===== config.mk =====
export PLATFORM = asap7
export DESIGN_NAME = frame_sequencer
export DESIGN_NICKNAME = d
export VERILOG_FILES = /design/src/rtl/frame_sequencer.sv
export SDC_FILE = /design/constraint.sdc
export NUM_CORES = 1
export LEC_CHECK = 0
export ABC_CLOCK_PERIOD_IN_PS = 330
export BUFFER_PORTS_ARGS = -buffer_cell BUFx2_ASAP7_75t_R
export CORE_MARGIN = 0.75
export CORE_UTILIZATION = 59
export CORNER = BC
export DETAILED_ROUTE_END_ITERATION = 6
export GPL_TIMING_DRIVEN = 0
export MAX_ROUTING_LAYER = M5
export PLACE_DENSITY = 0.78
export REMOVE_ABC_BUFFERS = 1
export SLEW_MARGIN = 0
export SYNTH_ARGS = -nofsm -noshare
export SYNTH_HDL_FRONTEND = slang
export SYNTH_SLANG_ARGS = --single-unit

===== constraint.sdc =====
# times in ps, capacitances in fF
create_clock -name clk -period 330 [get_ports clk]
set_input_delay 66 -clock clk [delete_from_list [all_inputs] [get_ports clk]]
set_output_delay 66 -clock clk [all_outputs]
set_load 1 [all_outputs]

===== src/rtl/frame_sequencer.sv =====
// frame_sequencer: frame-loop controller sequencing reset, load, draw, check, wait and erase over NUM_OBJ objects
module frame_sequencer #(
  parameter int NUM_OBJ      = 4,
  parameter int OBJ_W        = 2,
  parameter int SELF_PIXELS  = 25,
  parameter int ENEMY_PIXELS = 250,
  parameter int PIX_W        = 8,
  parameter int WAIT_CYCLES  = 1666666,
  parameter int WAIT_W       = 21
) (
  input  logic               clk,
  input  logic               reset_n,
  input  logic               start,
  input  logic               pause,
  input  logic [NUM_OBJ-1:0] obj_enable,
  input  logic [NUM_OBJ-1:0] collide,
  output logic               move_en,
  output logic               load_coord,
  output logic               plot,
  output logic               erase,
  output logic               reset_n_out,
  output logic [OBJ_W-1:0]   obj_sel,
  output logic [PIX_W-1:0]   pix_idx,
  output logic               frame_tick,
  output logic               game_over,
  output logic [3:0]         state
);
  typedef enum logic [3:0] {
    IDLE       = 4'd0,
    START_WAIT = 4'd1,
    RESET      = 4'd2,
    LOAD       = 4'd3,
    DRAW       = 4'd4,
    CHECK      = 4'd5,
    WAIT       = 4'd6,
    ERASE      = 4'd7,
    OVER       = 4'd8
  } state_t;

  localparam logic [PIX_W-1:0]  SELF_LAST  = PIX_W'(SELF_PIXELS - 1);
  localparam logic [PIX_W-1:0]  ENEMY_LAST = PIX_W'(ENEMY_PIXELS - 1);
  localparam logic [OBJ_W-1:0]  LAST_OBJ   = OBJ_W'(NUM_OBJ - 1);
  localparam logic [WAIT_W-1:0] WAIT_LAST  = WAIT_W'(WAIT_CYCLES - 1);

  state_t            state_q, state_d;
  logic [OBJ_W-1:0]  obj_q, obj_d, obj_nxt;
  logic [PIX_W-1:0]  pix_q, pix_d;
  logic [WAIT_W-1:0] cnt_q, cnt_d;
  logic              en_q, en_d;
  logic              obj_done, last_obj, go;

  // en_q holds the enable of the object being scanned; it is captured on the edge that starts that object
  assign obj_nxt  = obj_q + 1'b1;
  assign obj_done = !en_q || pix_q == (obj_q == '0 ? SELF_LAST : ENEMY_LAST);
  assign last_obj = obj_q == LAST_OBJ;
  assign go       = state_q == WAIT && cnt_q == WAIT_LAST && !pause;

  // next-state, object/pixel scan and frame-wait counter
  always_comb begin
    state_d = state_q;
    obj_d   = obj_q;
    pix_d   = pix_q;
    en_d    = en_q;
    cnt_d   = cnt_q;
    case (state_q)
      IDLE:       if (start) state_d = START_WAIT;
      START_WAIT: if (!start) state_d = RESET;
      RESET:      state_d = LOAD;
      LOAD: begin
        state_d = DRAW;
        obj_d   = '0;
        pix_d   = '0;
        en_d    = obj_enable[0];
      end
      DRAW, ERASE: begin
        if (!obj_done) pix_d = pix_q + 1'b1;
        else if (!last_obj) begin
          obj_d = obj_nxt;
          pix_d = '0;
          en_d  = obj_enable[obj_nxt];
        end else begin
          state_d = state_q == DRAW ? CHECK : LOAD;
          obj_d   = '0;
          pix_d   = '0;
          en_d    = 1'b0;
        end
      end
      CHECK: begin
        state_d = |(collide & obj_enable) ? OVER : WAIT;
        cnt_d   = '0;
      end
      WAIT: begin
        if (go) begin
          state_d = ERASE;
          obj_d   = '0;
          pix_d   = '0;
          en_d    = obj_enable[0];
        end else if (!pause) cnt_d = cnt_q + 1'b1;
      end
      OVER:       if (start) state_d = START_WAIT;
      default:    state_d = IDLE;
    endcase
  end

  // state and counter registers, cleared asynchronously
  always_ff @(posedge clk or negedge reset_n) begin
    if (!reset_n) begin
      state_q <= IDLE;
      obj_q   <= '0;
      pix_q   <= '0;
      cnt_q   <= '0;
      en_q    <= 1'b0;
    end else begin
      state_q <= state_d;
      obj_q   <= obj_d;
      pix_q   <= pix_d;
      cnt_q   <= cnt_d;
      en_q    <= en_d;
    end
  end

  assign state       = state_q;
  assign move_en     = state_q == DRAW || state_q == WAIT || state_q == ERASE;
  assign load_coord  = state_q == LOAD;
  assign plot        = (state_q == DRAW || state_q == ERASE) && en_q;
  assign erase       = state_q == ERASE;
  assign reset_n_out = state_q != RESET;
  assign game_over   = state_q == OVER;
  assign obj_sel     = obj_q;
  assign pix_idx     = pix_q;
  assign frame_tick  = go;
endmodule


Yosys cells after proc, flatten, opt, wreduce, memory -nomap -nowiden:

Index checks and enable logic that the tools add are counted.

* output and inout port bits: 21
* logic and storage cells: 74
* register bits: 36
* input bits: 12

* order comparisons: 1
* bitwise operators: 1
* muxes and demuxes: 25
* equality and inequality tests: 19
* reductions and logical operators: 20
* $add $sub $neg: 3

Operators by type and width (count)
* 2-to-1 mux 21 bit: 2
* one-hot mux 21 bit (2 select lines): 1
* one-hot mux 4 bit (7 select lines): 1
* 2-to-1 mux 4 bit: 6
* 2-to-1 mux 8 bit: 3
* one-hot mux 8 bit (3 select lines): 1
* adder 21 x 1 -> 21 bit, second input constant: 1
* equality test 21 bit, second input constant: 1
* equality test 4 x 3 -> 1 bit, second input constant: 4
* != test 2 bit, second input constant: 6
* adder 8 x 1 -> 8 bit, second input constant: 1
* equality test 4 x 2 -> 1 bit, second input constant: 2
* equality test 8 bit: 1
* 2-to-1 mux 2 bit: 3
* one-hot mux 2 bit (3 select lines): 1
* AND reduction 3 bit: 2
* AND reduction 5 bit: 1
* bitwise AND 4 bit: 1
* equality test 4 x 1 -> 1 bit, second input constant: 1
* equality test 4 bit, second input constant: 1
* zero test 4 bit: 1
* logical OR 1 bit: 4
* 2-to-1 mux 1 bit: 4
* != test 4 x 2 -> 1 bit, second input constant: 1
* 15 further kinds: 19

Logic depth before layout (Yosys ltp):

Gate-level depths: netlist of the first run.

* word-level depth: 6
* depth in mapped cells: 9
* depth with buffers taken out: 6

Worst setup path after synthesis of the first run:

No wires, ideal clock.

* path type: reg-to-reg
* from: reg cnt_q[1]
* to: reg cnt_q[16]
* required time: 315.2 ps
* setup time: 14.8 ps
* arrival: 225.6 ps
* slack: 89.7 ps
* path buffers: 1
* stages on the path, launching flop included: 8
* period minus slack after synthesis: 240.3 ps
* cells stage by stage: DFFASRHQNx1 OR5x1 OR4x1 OR3x1 OR4x1 BUFx6f OAI21x1 OA211x2

* cells in the longest elaborated chain, start to end: 5
* elaborated cells between the ends (all ways): 9
* those cells by class: add/sub (1); eq/ne (2); mux (3); reduce/logical (3)

RTL lines
* from (decl): RTL line 48 `logic [WAIT_W-1:0] cnt_q, cnt_d;`
* from (signal assigned): RTL line 117 `cnt_q <= cnt_d;`
* parallel branches: the longest is 5 deep, another holds adder 21 x 1 -> 21 bit

Parallel ways; which one is timed is not known. The select of a mux whose other input is x is not followed.
A chain may end at the register's enable or synchronous reset.

Worst setup path in the final report of the first run:

* from: reg state_q[3], in the netlist state[3]
* to: reg cnt_q[18]

* cells in the longest elaborated chain, start to end: 5
* elaborated cells between the ends (all ways): 9
* those cells by class: eq/ne (4); mux (1); reduce/logical (4)

RTL lines
* from (decl): RTL line 45 `state_t state_q, state_d;`
* from (signal assigned): RTL line 114 `state_q <= state_d;`
* equality test 4 x 3 -> 1 bit: RTL line 56, 65
* logical AND 1 bit (2 in series): RTL line 56 `assign go = state_q == WAIT && cnt_q == WAIT_LAST && !pause;`
* != test 2 bit (no source line)
* AND reduction 3 bit (no source line)

Several ways; a longest one is shown, not always the timed one.

==> results of run 1 <==
==> path summary, 6_finish.rpt <==
kind	from	endpoint	slack (ps)	cells past startpoint
max	state[3]	cnt_q[18]	24	6
min	reset_n	state[0]	41	1
max reg2reg	state[3]	cnt_q[18]	24	6
min reg2reg	obj_sel[1]	obj_sel[1]	49	1
max in group asynchronous	reset_n	cnt_q[17]	262	1
min in group clk	obj_sel[1]	obj_sel[1]	49	1
==> power by group through the flow <==
stage | combinational (mW) | clock (mW) | sequential, mW
2_1_floorplan | 0.305 | 0 | 0.210
3_3_place_gp | 0.369 | 0 | 0.218
3_5_place_dp | 0.373 | 0 | 0.219
4_1_cts | 0.373 | 0.0863 | 0.215
5_1_grt | 0.392 | 0.0918 | 0.219
6_report | 0.373 | 0.0850 | 0.217
==> logic make-up (layout without fill, tap and decap cells) <==
family	count (synthesis)	in the layout	synth area share (%)
other	1	36	0.1243
buffers and inverters	47	74	7.746
AO/OA/AOI/OAI	46	46	16.11
flip-flops	36	36	38.77
AND/OR/NAND/NOR	123	123	33.55
XOR/XNOR	8	8	3.687
==> worst reg2reg max path, delay by kind of cell (launching register included) <==
family          cells  stage delay, ps
compound gates      2              36
buf+inv             1              24
flops               1              71
simple gates        3             162
==> per-stage QoR <==
| stage | util, % | std cells | power (mW) | cell area [um2] |
|---|---|---|---|---|
| 2_1_floorplan | - | 283 | 0.5152 | 35.52 |
| 5_1_grt | 69.11 | 379 | 0.7025 | 40.07 |
| 6_report | 69.11 | 379 | 0.6749 | 40.07 |
| 4_1_cts | 69.11 | 379 | 0.6751 | 40.07 |
| 3_3_place_gp | 68.11 | 371 | 0.5872 | 39.48 |
| 3_5_place_dp | 68.11 | 371 | 0.5918 | 39.48 |
==> registers in the layout (all words and copies together), names as in the netlist <==
signal / count
cnt_q: 21
en_q: 1
obj_sel: 2
state: 4
pix_idx: 8
==> final cells by class <==
class / instances / share of cell area [%]
clock buffers: 5 / 0.9098
clock inverters: 3 / 0.5459
inverters: 34 / 3.785
multi-input cells: 177 / 46.87
flip-flops and latches: 36 / 34.06
well taps: 56 / 4.076
tie cells: 36 / 3.930
repair buffers: 32 / 5.822
==> synth_stat cells, types with 8 or more instances <==
master       count
OAI21x1         14
AND4x1          10
NAND2x1         13
AND2x2          13
AND3x1          19
INVx1           32
NOR2x1           8
OR2x2           10
OR4x1           13
DFFASRHQNx1     36
OR3x1           16
==> layer usage <==
layer  vias up  part of all wire, %
M1        1006                    -
M2        1412                   38
M3         155                   51
M4          28                  8.3
M5           0                  2.9
M6           0                    0
M7           -                    0
==> metrics.md, run 1 <==
| Metric | Value |
|---|---|
| Status | finished, final reports clean |
| DRT Pass-1 Iters | 4 |
| DRT antenna net count | 0 |
| Antenna diodes | 0 |
| Clock sink count | 36 |
| Post-synth top flop | DFFASRHQNx1 |
| Switching fraction of total power | 47.49% |
| DRT iter0 DRCs | 72 |
| Layout Area Growth over Synthesis | 13.84% |
| Port buffer count | 32 |
| Total global routing overflow | 0 |
| M3 WL post-DR | 317 um |
| Vias | 2601 |
| CP max-delay cell | OR4x1 |
| DR WL/cell | 1.654 um |
| Clock latency on the worst-skew pair | 39 ps |
| M2 Wirelength | 237 um |
| Die width | 9.223 um |
| Footprint of the multi-input gates | 18.78 um2 |
| Initial Util | 60.71% |
| Clock Path Buffers | 2 |
| Slew headroom | 59.36% |
| Row count | 28 |
| RSZ-0062 raised after global routing | no |
| WP buf/inv | 1 |
| First-pass GRT wire length | 1049 um |
| Number of global-route vias before repair | 2383 |
| Min Tclk post-route | 305.7 ps |
| Die area | 85.06 um2 |
| Place WS | 30.16 ps |
| CP delay by family, top | simple AND/OR/NAND/NOR gates |
| Nets@finish | 334 |
| TNS Setup | 0 ps |
| Synth Instances | 261 |
| Hold_buf cts | 0 |
| Layer with the highest usage | M2 |
| Worst Hold Class | in -> async |
| Fillers | 336 |
| M4 Use GR | 2.189% |
| CTS buffer count | 5 |
| Async SR Flop Fraction | 100.0% |
| Worst slew pin tran | 130.1 ps |
| GRT M2 Usage | 21.84% |
| DRC | 0 |
| Final worst-path cycle share | 92.63% |
| Worst vdd ir | 0.004492 V |
| Seq/Total Area, Yosys | 38.77% |
| Syn Std Cell Area | 35.20 um2 |
| Yosys top cell by area | DFFASRHQNx1 |
| Crit path top cell by count | OR4x1 |
| Clk pwr share | 12.6% |
| Placer congestion estimate | 0.5932 |
| Worst-path cell chain | INVx2, OR4x1, AND2x4, OR4x1, OAI21x1, OA211x2 |
| Total core area | 57.97 um2 |
| Arrival time at the worst endpoint | 332 ps |
| Share of post-route cells with drive strength above 1 | 29.72% |
| Clock root buffer | BUFx2 |
| Syn avg cell area | 0.1349 um2 |
| Slew Limit Fails | 0 |
| Reg power frac | 32.1% |
| Required time worst endpoint | 356 ps |
| Synth area leaders | DFFASRHQNx1 39%, AND3x1 4.7%, OAI21x1 4.6% |
| Power per cell area | 16850 mW/mm2 |
| Final Hold Fails | 0 |
| NetSw | 320.5 uW |
| Yosys reg bits | 36 |
| Synth unique cells | 39 |
| M3 Use GR | 18.86% |
| Fin Hold WS | 41.19 ps |
| Commonest non-fill, non-tap cell in the layout | BUFx2 |
| CTS tree | built |
| Critical Path Max Stage Delay | 73 ps |
| Final Skew | 3.473 ps |
| Post-CTS setup buffer count | 0 |
| IO Count | 33 |
| Final setup vio count | 0 |
| Critical Path End Type | flop |
| Most frequent cells in the layout | 37 x BUFx2, 36 x DFFASRHQNx1, 36 x TIEHIx1, 32 x INVx1, 19 x AND3x1 |
| Wire length on M4 | 52 um |
| Final WS setup | 24.32 ps |
| Cts repair resizes | 0 |
| Combinational Power Share | 55.3% |
| Int Pwr | 354.4 uW |
| Sequential cell area | 13.65 um2 |
| Htree depth | 2 |
| Vias per cell | 6.863 |
| Crit-path max FO | 24 |
| Synth Warn # | 1 |
| WL final | 627 um |
| Max Freq | 3.271 GHz |
| Die Y-Extent | 9.223 um |
| Kind of critical path | reg -> reg |
| Max_cap viols | 0 |
| Clock transition at path regs | 26 ps |
| Leak | 19.49 nW |
| Dpl hpwl | 462.9 um |
| Gr usage total | 12.22% |
| Critical Path Start Type | flop |
| Top-area cell type share of the netlist area | 38.77% |
| Largest net degree at the start of global routing | 37 |
No activity file was read; power rests on OpenSTA's default activity.
==> inputs of run 2 (changes only) <==
CORE_ASPECT_RATIO = 1.25   (was default)
RECOVER_POWER = 25   (was default)
==> run 2 against run 1 <==
Effect of this change:
- core utilization is 1.2 points higher
- count of clock-buffer cells in the layout increased by 2
- hold slack improved by 3.8 ps
- clock skew increased by 0.34 ps
- sequential power barely moved
- critical endpoint is now cnt_q[19]
- largest power group unchanged
==> metrics.md, run 2 (same netlist as run 1, synthesis figures left out) <==
| Metric | Value |
|---|---|
| Port buffer count | 32 |
| Required time worst endpoint | 356 ps |
| R2R Path Start | state[3] |
| Worst vdd ir | 0.003367 V |
| Critical Path Start Type | flop |
| Status | finished, final reports clean |
| Total global routing overflow | 0 |
| Number of global-route vias before repair | 2392 |
| TNS Setup | 0 ps |
| Clock sink count | 36 |
| RSZ-0062 raised after global routing | no |
| Post-CTS setup buffer count | 0 |
| Final Skew | 3.811 ps |
| Most frequent cells in the layout | 38 x BUFx2, 36 x DFFASRHQNx1, 36 x TIEHIx1, 32 x INVx1, 19 x AND3x1 |
| WL final | 637 um |
| Die width | 8.408 um |
| Fillers | 313 |
| Max_cap viols | 0 |
| Clk pwr share | 14.3% |
| Footprint of the multi-input gates | 18.78 um2 |
| Min Tclk post-route | 313.3 ps |
| Largest register by flop count | cnt_q |
| Layout Area Growth over Synthesis | 14.66% |
| IO Count | 33 |
| Slew headroom | 58.34% |
| First-pass GRT wire length | 1044 um |
| Worst Hold Class | in -> async |
| Share of post-route cells with drive strength above 1 | 29.72% |
| Final Hold Fails | 0 |
| Slew Limit Fails | 0 |
| Top Layer Used | M5 |
| DRT Pass-1 Iters | 4 |
| Clock latency on the worst-skew pair | 39 ps |
| Final worst-path cycle share | 94.94% |
| Arrival time at the worst endpoint | 339 ps |
| CTS buffer count | 5 |
| Clock root buffer | BUFx2 |
| Largest net degree at the start of global routing | 37 |
| M3 WL post-DR | 349 um |
| DRT iter0 DRCs | 72 |
| Post-layout util | 70.31% |
| Antenna diodes | 0 |
| CTS tree | built |
| R2R cell count | 6 |
| Power per cell area | 16980 mW/mm2 |
| Leak | 19.61 nW |
| Initial Util | 61.32% |
| DRT antenna net count | 0 |
| R2r endpoint | cnt_q[19] |
| Final setup vio count | 0 |
| Total core area | 57.40 um2 |
| Crit-path max FO | 24 |
| Die Y-Extent | 10.14 um |
| DR WL/cell | 1.655 um |
| Reg power frac | 31.6% |
| Design Area, Final | 40.36 um2 |
| Clock Path Buffers | 2 |
| NetSw | 316.6 uW |
| Commonest non-fill, non-tap cell in the layout | BUFx2 |
| Hold_buf cts | 0 |
| M2 Wirelength | 227 um |
| Critical Path End Type | flop |
| Gr usage total | 12.29% |
| Vias per cell | 6.735 |
| Int Pwr | 368.7 uW |
| Switching fraction of total power | 46.20% |
| Nets@finish | 334 |
| Clock transition at path regs | 26 ps |
| Sequential cell area | 13.65 um2 |
| Die area | 85.22 um2 |
| R2R setup slack | 17 ps |
| Kind of critical path | reg -> reg |
| Vias | 2593 |
| Combinational Power Share | 54.2% |
| Dpl hpwl | 470.8 um |
| Placed cell area | 39.66 um2 |
| Cts repair resizes | 0 |
| Htree depth | 2 |
| Placer congestion estimate | 0.6095 |
| Max Freq | 3.192 GHz |
| Wire length on M4 | 45 um |
| Row count | 31 |
| DRC | 0 |
| Worst slew pin tran | 133.3 ps |
| Max reg flops | 21 |
[run 2: changes by cell type in the layout (fill, tap and decap cells not counted), sizes merged]
cell  before  now
INV       37   35
BUF       37   39
[run 2: layer usage]
layer | track usage [%] | vias to the layer above
M6 | - | 0
M3 | 21.25 | 124
M1 | - | 1007
M7 | - | -
M2 | 19.78 | 1445
M4 | 2.407 | 17
M5 | 2.004 | 0
[run 2: final cells by class]
class	count	share of cell area, %
multi-input combinational	177	46.53
timing repair buffer	32	5.780
clock inverter	1	0.2168
inverter	34	3.757
sequential	36	33.82
tap	62	4.480
clock buffer	7	1.517
tie	36	3.902
[run 2: worst max-delay path by stage]
stage | startpoint | cells past startpoint | endpoint
floorplan | state[3] | 6 | cnt_q[16]
global placement | state[3] | 6 | cnt_q[17]
detailed placement | state[3] | 6 | cnt_q[16]
CTS | state[3] | 6 | cnt_q[19]
global route | state[3] | 6 | cnt_q[19]
finish | state[3] | 6 | cnt_q[19]
[run 2: worst max-delay path: stages (launching register included)]
cell         delay, ps
DFFASRHQNx1         70
INVx2               22
OR4x1               73
AND2x4              38
OR4x1               48
OAI21x1             14
OA211x2             21
[run 2: power groups by stage]
stage                     sequential [mW]  clock (mW)  combinational (mW)
after floorplan                     0.210           0               0.305
after global placement              0.218           0               0.368
after detailed placement            0.219           0               0.370
after CTS                           0.215      0.0982               0.372
after global routing                0.219       0.103               0.388
final                               0.216      0.0978               0.371
[run 2: per-stage QoR]
step	cells	setup slack, ps	power, mW	hold WS (ps)
2_1_floorplan	283	57.29	0.5152	45.67
5_1_grt	385	15.53	0.7099	46.30
3_3_place_gp	377	28.69	0.5867	49.38
4_1_cts	385	25.07	0.6850	45.95
6_report	385	16.71	0.6853	44.98
3_5_place_dp	377	29.10	0.5895	49.35
